## src/rtl/sweep_scheduler.sv

```systemverilog
// Round-robin scheduler granting a shared zero-when-disabled address counter to
// requester A (write sweep) or B (read sweep), one len+1 beat sweep at a time.
module sweep_scheduler #(
  parameter int unsigned N = 10
) (
  input  logic         clk,
  input  logic         reset,
  input  logic         req_a,
  input  logic [N-1:0] len_a,
  input  logic         req_b,
  input  logic [N-1:0] len_b,
  input  logic [N-1:0] cnt,
  output logic         cnt_en,
  output logic         gnt_a,
  output logic         gnt_b,
  output logic         addr_valid,
  output logic         we,
  output logic         done_a,
  output logic         done_b,
  output logic         busy
);

  localparam logic OWN_A = 1'b0;
  localparam logic OWN_B = 1'b1;

  typedef enum logic [1:0] {
    IDLE  = 2'd0,
    SWEEP = 2'd1,
    DONE  = 2'd2
  } state_t;

  state_t         state, state_d;
  logic [N-1:0]   last_addr, last_addr_d;
  logic           owner, owner_d;
  logic           rr_last, rr_last_d;
  logic           winner;

  // Outputs are registered copies of the decode of the next state, so they
  // track the current state exactly with no input-to-output path.
  always_ff @(posedge clk) begin
    if (reset) begin
      state      <= IDLE;
      last_addr  <= '0;
      owner      <= OWN_A;
      rr_last    <= OWN_B;
      cnt_en     <= 1'b0;
      gnt_a      <= 1'b0;
      gnt_b      <= 1'b0;
      addr_valid <= 1'b0;
      we         <= 1'b0;
      done_a     <= 1'b0;
      done_b     <= 1'b0;
      busy       <= 1'b0;
    end else begin
      state      <= state_d;
      last_addr  <= last_addr_d;
      owner      <= owner_d;
      rr_last    <= rr_last_d;
      cnt_en     <= (state_d == SWEEP);
      gnt_a      <= (state_d == SWEEP) && (owner_d == OWN_A);
      gnt_b      <= (state_d == SWEEP) && (owner_d == OWN_B);
      addr_valid <= (state_d == SWEEP);
      we         <= (state_d == SWEEP) && (owner_d == OWN_A);
      done_a     <= (state_d == DONE) && (owner_d == OWN_A);
      done_b     <= (state_d == DONE) && (owner_d == OWN_B);
      busy       <= (state_d != IDLE);
    end
  end

  // Next-state logic; on a tie the requester that did not win last time goes.
  always_comb begin
    state_d     = state;
    last_addr_d = last_addr;
    owner_d     = owner;
    rr_last_d   = rr_last;
    winner      = (req_a && req_b) ? ~rr_last : req_b;

    case (state)
      IDLE: begin
        if (req_a || req_b) begin
          state_d     = SWEEP;
          owner_d     = winner;
          rr_last_d   = winner;
          last_addr_d = (winner == OWN_B) ? len_b : len_a;
        end
      end
      SWEEP: begin
        if (cnt == last_addr) begin
          state_d = DONE;
        end
      end
      DONE: begin
        state_d = IDLE;
      end
      default: begin
        state_d = IDLE;
      end
    endcase
  end

endmodule

```

## config.mk

```make
export PLATFORM = asap7
export DESIGN_NAME = sweep_scheduler
export DESIGN_NICKNAME = d
export VERILOG_FILES = /design/src/rtl/sweep_scheduler.sv
export SDC_FILE = /design/constraint.sdc
export NUM_CORES = 1
export LEC_CHECK = 0
export BUFFER_PORTS_ARGS = -buffer_cell BUFx2_ASAP7_75t_R
export CELL_PAD_IN_SITES_DETAIL_PLACEMENT = 0
export CELL_PAD_IN_SITES_GLOBAL_PLACEMENT = 1
export CORE_UTILIZATION = 38
export CORNER = TC
export CTS_CLUSTER_SIZE = 30
export DETAILED_ROUTE_END_ITERATION = 10
export MAX_ROUTING_LAYER = M5
export PLACE_DENSITY_LB_ADDON = 0.1
export SYNTH_ARGS = -nofsm -noshare
export SYNTH_HDL_FRONTEND = slang
export SYNTH_SLANG_ARGS = --single-unit
```

## constraint.sdc

```tcl
# times in ps, capacitances in fF
create_clock -name clk -period 240 [get_ports clk]
set_input_delay 0 -clock clk [delete_from_list [all_inputs] [get_ports clk]]
set_output_delay 0 -clock clk [all_outputs]
set_load 1 [all_outputs]
```

==> results of run 1 <==
==> how the worst max path moves through the flow <==
stage | start | end | slack [ps] | cells past startpoint
after floorplan | last_addr[5]$_SDFFE_PP0P_ | done_a$_SDFF_PP0_ | 34 | 4
after global placement | last_addr[5]$_SDFFE_PP0P_ | done_a$_SDFF_PP0_ | 31 | 4
after detailed placement | last_addr[5]$_SDFFE_PP0P_ | done_a$_SDFF_PP0_ | 28 | 4
after CTS | last_addr[5]$_SDFFE_PP0P_ | done_a$_SDFF_PP0_ | 27 | 4
after global routing | last_addr[8]$_SDFFE_PP0P_ | done_a$_SDFF_PP0_ | 23 | 4
final | last_addr[5]$_SDFFE_PP0P_ | done_a$_SDFF_PP0_ | 28 | 4
==> synth_stat cells, drive strengths merged <==
master / instances / area, um2
OA211: 20 / 2.33
DFFHQN: 19 / 5.54
NAND2: 11 / 0.962
AO21: 10 / 0.875
INV: 10 / 0.452
BUF: 9 / 0.685
XNOR2: 8 / 1.40
OR4: 4 / 0.408
AND2: 3 / 0.262
AND3: 3 / 0.262
OAI21: 3 / 0.350
NOR2: 2 / 0.175
OAI22: 2 / 0.292
OR3: 2 / 0.175
AO221: 1 / 0.146
AOI21: 1 / 0.117
OA21: 1 / 0.102
OA22: 1 / 0.146
==> sequential cells by signal, indices dropped and copies added (netlist names) <==
name / count
we: 1
done_a: 1
busy: 1
rr_last: 1
owner: 1
addr_valid: 1
done_b: 1
gnt_b: 1
last_addr: 10
state: 1
==> cell type report <==
class                           count  area share [%]
Sequential cell                    19            27.8
Timing Repair Buffer               57            21.3
Tap cell                           44            6.43
Clock buffer                        4            2.12
Inverter                           10            2.26
Multi-Input combinational cell     72            40.1
==> report_power, final <==
part | total (mW) | switching (mW) | internal [mW] | leakage, nW
Sequential | 0.116 | 0.00829 | 0.108 | 4.28
Combinational | 0.0785 | 0.0344 | 0.0441 | 11.0
Clock | 0.0604 | 0.0300 | 0.0303 | 0.512
==> placed cells by master (no fill, tap or decap), drive strengths merged <==
master | Yosys | layout
AND2 | 3 | 3
AND3 | 3 | 3
AO21 | 10 | 10
AO221 | 1 | 1
AOI21 | 1 | 1
BUF | 9 | 61
DFFHQN | 19 | 19
INV | 10 | 10
NAND2 | 11 | 11
NOR2 | 2 | 2
OA21 | 1 | 1
OA211 | 20 | 20
OA22 | 1 | 1
OAI21 | 3 | 3
OAI22 | 2 | 2
OR3 | 2 | 2
OR4 | 4 | 4
XNOR2 | 8 | 8
==> cells by family (layout without fill, tap and decap cells) <==
group                     Yosys count  in the layout  synth area share, %
buffers and inverters              19             71                 7.75
AOI/OAI and AO/OA                  39             39                 29.7
xor gates and xnor gates            8              8                 9.53
DFF                                19             19                 37.7
and+or+nand+nor                    25             25                 15.3
==> critical path: cells and delay by family (launching register included) <==
kind	cells	cell delay, ps
AND/OR/NAND/NOR	3	108
flip-flops	1	66
XOR/XNOR	1	26
==> routing by layer <==
| layer | part of all wire [%] | vias up | wire length (um) | GRT usage, % |
|---|---|---|---|---|
| M7 | 0 | - | 0 | - |
| M6 | 0 | 0 | 0 | - |
| M5 | 6.6 | 0 | 21 | 2.96 |
| M4 | 8.1 | 24 | 26 | 2.03 |
| M3 | 43 | 66 | 136 | 11.0 |
| M2 | 42 | 623 | 134 | 13.8 |
| M1 | - | 477 | - | - |
==> per-stage QoR <==
step	cells	worst slack, ps	hold WS [ps]	cell area, um2	util [%]
floorplan	110	34.2	1.20	14.7	-
global route	206	22.7	0.431	20.0	54.6
detailed placement	189	28.1	25.4	18.6	50.8
finish	206	27.9	-0.0771	20.0	54.6
global placement	189	31.1	24.7	18.6	50.8
CTS	204	27.0	0.000125	19.8	54.2
==> impl_metrics.yaml, run 1 <==
floorplan:
  io-pin-count: 42
  die_w_um: 8.22
  dieArea_um2: 67.5
  coreArea_um2: 36.6
  die_y_um: 8.22
  num_rows: 22
  floorplan.initialDensity_pct: 40.2
sta:
  finalSetupTns_ps: 0
  tightest_slew_ps: 96.4
  max_freq_ghz: 4.71
  slew_headroom_pct: 69.9
  period_needed_ps: 212
  setup_viol: 0
  holdWs_ps: -0.0771
  hold_viol_final: 1
  rsz0062_at_grt: "false"
  skew_ps: 4.17
  period_share_pct: 88.4
  slew_violations: 0
yosys:
  synth-seq-cells: 19
  yosysUniqueCellTypes: 20
  synth.net_count: 144
  synth_cells: 110
  yosysWarnings: 1
  yosysSeqAreaShare_pct: 37.7
  avgSynthCellArea_um2: 0.133
  synth_area_um2: 14.7
critical_path:
  worstSetupPathType: "register to register"
  crit_path_frequent_cell: "OR4x1"
  crit_path_max_fanout: 3
  worstReg2RegStart: "last_addr[5]$_SDFFE_PP0P_"
  crit_path_cell_trace: "XNOR2x1, OR4x1, OR4x1, NOR2x1"
  cp_slowest_cell: "DFFHQNx1"
  worst-r2r-cell-count: 4
  cp-end-kind: "register"
  slowest_delay_ps: 66
  r2r_slack_ps: 28
  startpoint_type: "register"
  r2r_end: "done_a$_SDFF_PP0_"
  arrival_ps: 246
  required_ps: 274
clock_network:
  cts_tree: "done"
  cts_max_level: 1
  numCtsBuffers: 3
  cts-hold-fix-buffers: 11
  cts.sinks: 19
  clk_latency_ps: 47
  root_buffer: "BUFx2"
  cts.path.max_buffers: 2
  clk_pin_slew_worst_paths_ps: 35
  cts_resized: 0
  postCtsSetupBuffers: 0
place:
  gp_congestion: 0.556
  io_buffers: 41
  hpwlAfterDp_um: 240
pwr:
  p_leak_nw: 15.8
  peakVddDrop_v: 0.00312
  power_uw: 255
  p_per_area_nw_per_um2: 12800
finish:
  ff_latch_area_um2: 5.54
  antenna_cells: 0
  area_growth_pct: 35.9
  fillers: 214
  drive_above_1_share_pct: 53.7
  fin_nets: 197
  multi_input_area_um2: 8.00
grt:
  grt_pass1_vias: 1207
  grt_max_degree: 22
  grt_usage_pct: 7.87
  grt_pass1_wl_um: 519
  overflow: 0
route:
  antenna_left: 0
  firstDrtPassIters: 3
  vias: 1190
  wl_per_cell_um: 1.55
  drc: 0
  drt_iter0_drc: 20
  routed_wl_um: 320
  vias_per_cell: 5.78
outcome:
  status: "complete, but fails checks"
  violations: "hold timing"
hold_path:
  hold_path.class: "primary input to register"
  hold_path_end: "busy$_SDFF_PP0_"
  min_from: "reset"
  hold_depth: 4
run:
  maxCapViolCount: 0
(Power assumes the default switching activity.)
==> inputs of run 2 (changes only) <==
CORE_MARGIN = 1.2   (was not set)
SKIP_LAST_GASP = 1   (was not set)
==> run 2 against run 1 <==
Register-to-register slack about the same; core utilization decreased by 0.60 points; largest power group unchanged; the run now ends clean; critical path depth unchanged; clock skew increased by 0.72 ps; global-route usage decreased by 0.61 points.
==> impl_metrics.yaml, run 2 (synthesized netlist as in run 1, its figures left out) <==
critical_path:
  worstSetupPathType: "register to register"
  cp-endpoint: "done_a$_SDFF_PP0_"
  r2r_end: "done_a$_SDFF_PP0_"
  worst-r2r-cell-count: 4
  worstSetupStartpoint: "last_addr[1]$_SDFFE_PP0P_"
  crit_path_max_fanout: 3
  worstReg2RegStart: "last_addr[1]$_SDFFE_PP0P_"
  r2r_slack_ps: 28
  arrival_ps: 246
  cp-end-kind: "register"
  required_ps: 274
  startpoint_type: "register"
place:
  gp_congestion: 0.563
  hpwlAfterDp_um: 254
  place_ws_ps: 28.5
  io_buffers: 41
sta:
  period_needed_ps: 212
  setup_viol: 0
  tightest_slew_ps: 94.7
  skew_ps: 4.89
  period_share_pct: 88.3
  rsz0062_at_grt: "false"
  holdWs_ps: 0.787
  slew_headroom_pct: 70.4
  hold_viol_final: 0
  fin_ws_ps: 28.0
  finalSetupTns_ps: 0
  slew_violations: 0
  max_freq_ghz: 4.72
clock_network:
  clk_pin_slew_worst_paths_ps: 35
  root_buffer: "BUFx2"
  cts_tree: "done"
  cts_max_level: 1
  numCtsBuffers: 3
  clk_latency_ps: 47
  cts.path.max_buffers: 2
  postCtsSetupBuffers: 0
  cts_resized: 0
  cts.sinks: 19
grt:
  grt_max_degree: 22
  grt_pass1_wl_um: 532
  overflow: 0
  grt_pass1_vias: 1164
  grt_usage_pct: 7.26
pwr:
  p_int_uw: 182
  power_uw: 254
  p_seq_share_pct: 45.8
  p_clk_share_pct: 23.5
  p_comb_share_pct: 30.7
  switching_share_pct: 28.4
  p_switching_uw: 72.2
  p_per_area_nw_per_um2: 12900
  peakVddDrop_v: 0.00332
  p_leak_nw: 15.6
route:
  antenna_left: 0
  drt_iter0_drc: 11
  drc: 0
  firstDrtPassIters: 2
  routed_wl_um: 330
  vias: 1202
  vias_per_cell: 5.92
  wl_per_cell_um: 1.63
floorplan:
  coreArea_um2: 36.6
  num_rows: 22
  die_y_um: 8.62
  die_w_um: 8.62
  io-pin-count: 42
  dieArea_um2: 74.2
  floorplan.initialDensity_pct: 40.2
finish:
  multi_input_area_um2: 8.00
  area_growth_pct: 34.5
  drive_above_1_share_pct: 52.8
  regMostFlops: "last_addr"
  ff_latch_area_um2: 5.54
  fin_nets: 194
  mostFrequentLayoutCells: "54 x BUFx2, 20 x OA211x2, 19 x DFFHQNx1"
  final_common_cell: "BUFx2"
  largest_register_ffs: 10
  antenna_cells: 0
  fillers: 203
run:
  maxCapViolCount: 0
outcome:
  status: "completed"
hold_path:
  hold_path.class: "primary input to register"
## run 2: cell types whose count changed in the layout (fill, tap and decap cells not counted)
| cell | before | now |
|---|---|---|
| BUFx2 | 57 | 54 |
## run 2: through the flow
step           utilization, %  std cells  instance area [um2]
2_1_floorplan               -        110                 14.7
3_3_place_gp             50.8        189                 18.6
3_5_place_dp             50.8        189                 18.6
4_1_cts                  53.8        202                 19.7
5_1_grt                  54.0        203                 19.7
6_report                 54.0        203                 19.7
## run 2: worst min-delay path by stage
stage / slack, ps / depth (start not counted) / endpoint / start
CTS: 0.04 / 3 / last_addr[7]$_SDFFE_PP0P_ / len_a[7]
detailed placement: 25 / 2 / busy$_SDFF_PP0_ / reset
global placement: 25 / 2 / busy$_SDFF_PP0_ / reset
floorplan: 1 / 1 / busy$_SDFF_PP0_ / reset
global route: 0.1 / 3 / last_addr[4]$_SDFFE_PP0P_ / len_a[4]
finish: 0.8 / 4 / busy$_SDFF_PP0_ / reset
## run 2: metal layers
layer | up-vias | wire length [um] | global-route usage [%]
M3 | 86 | 141 | 10.0
M4 | 25 | 29 | 1.80
M1 | 470 | - | -
M2 | 621 | 138 | 12.7
M6 | 0 | 0 | -
M7 | - | 0 | -
M5 | 0 | 21 | 2.78
## run 2: area by class of cell
type                            instances  share of cell area [%]
Tap cell                               44                    6.50
Inverter                               10                    2.29
Multi-Input combinational cell         72                    40.5
Timing Repair Buffer                   54                    20.5
Sequential cell                        19                    28.1
Clock buffer                            4                    2.14
## run 2: repair_timing
| item | in CTS | in global routing |
|---|---|---|
| endpoints found under the hold margin | 11 | 1 |
| hold buffers | 9 | 1 |
| setup endpoints to repair | 0 | 0 |
## run 2: power groups by stage
stage | combinational (mW) | sequential (mW) | clock [mW]
2_1_floorplan | 0.0548 | 0.120 | 0
3_3_place_gp | 0.0751 | 0.120 | 0
3_5_place_dp | 0.0754 | 0.121 | 0
4_1_cts | 0.0783 | 0.116 | 0.0606
5_1_grt | 0.0823 | 0.117 | 0.0634
6_report | 0.0780 | 0.116 | 0.0598
## run 2: worst max-delay path, stage by stage (launching register included)
cell and delay (ps):
DFFHQNx1 66, XNOR2x1 27, OR4x1 40, OR4x1 52, NOR2x1 15
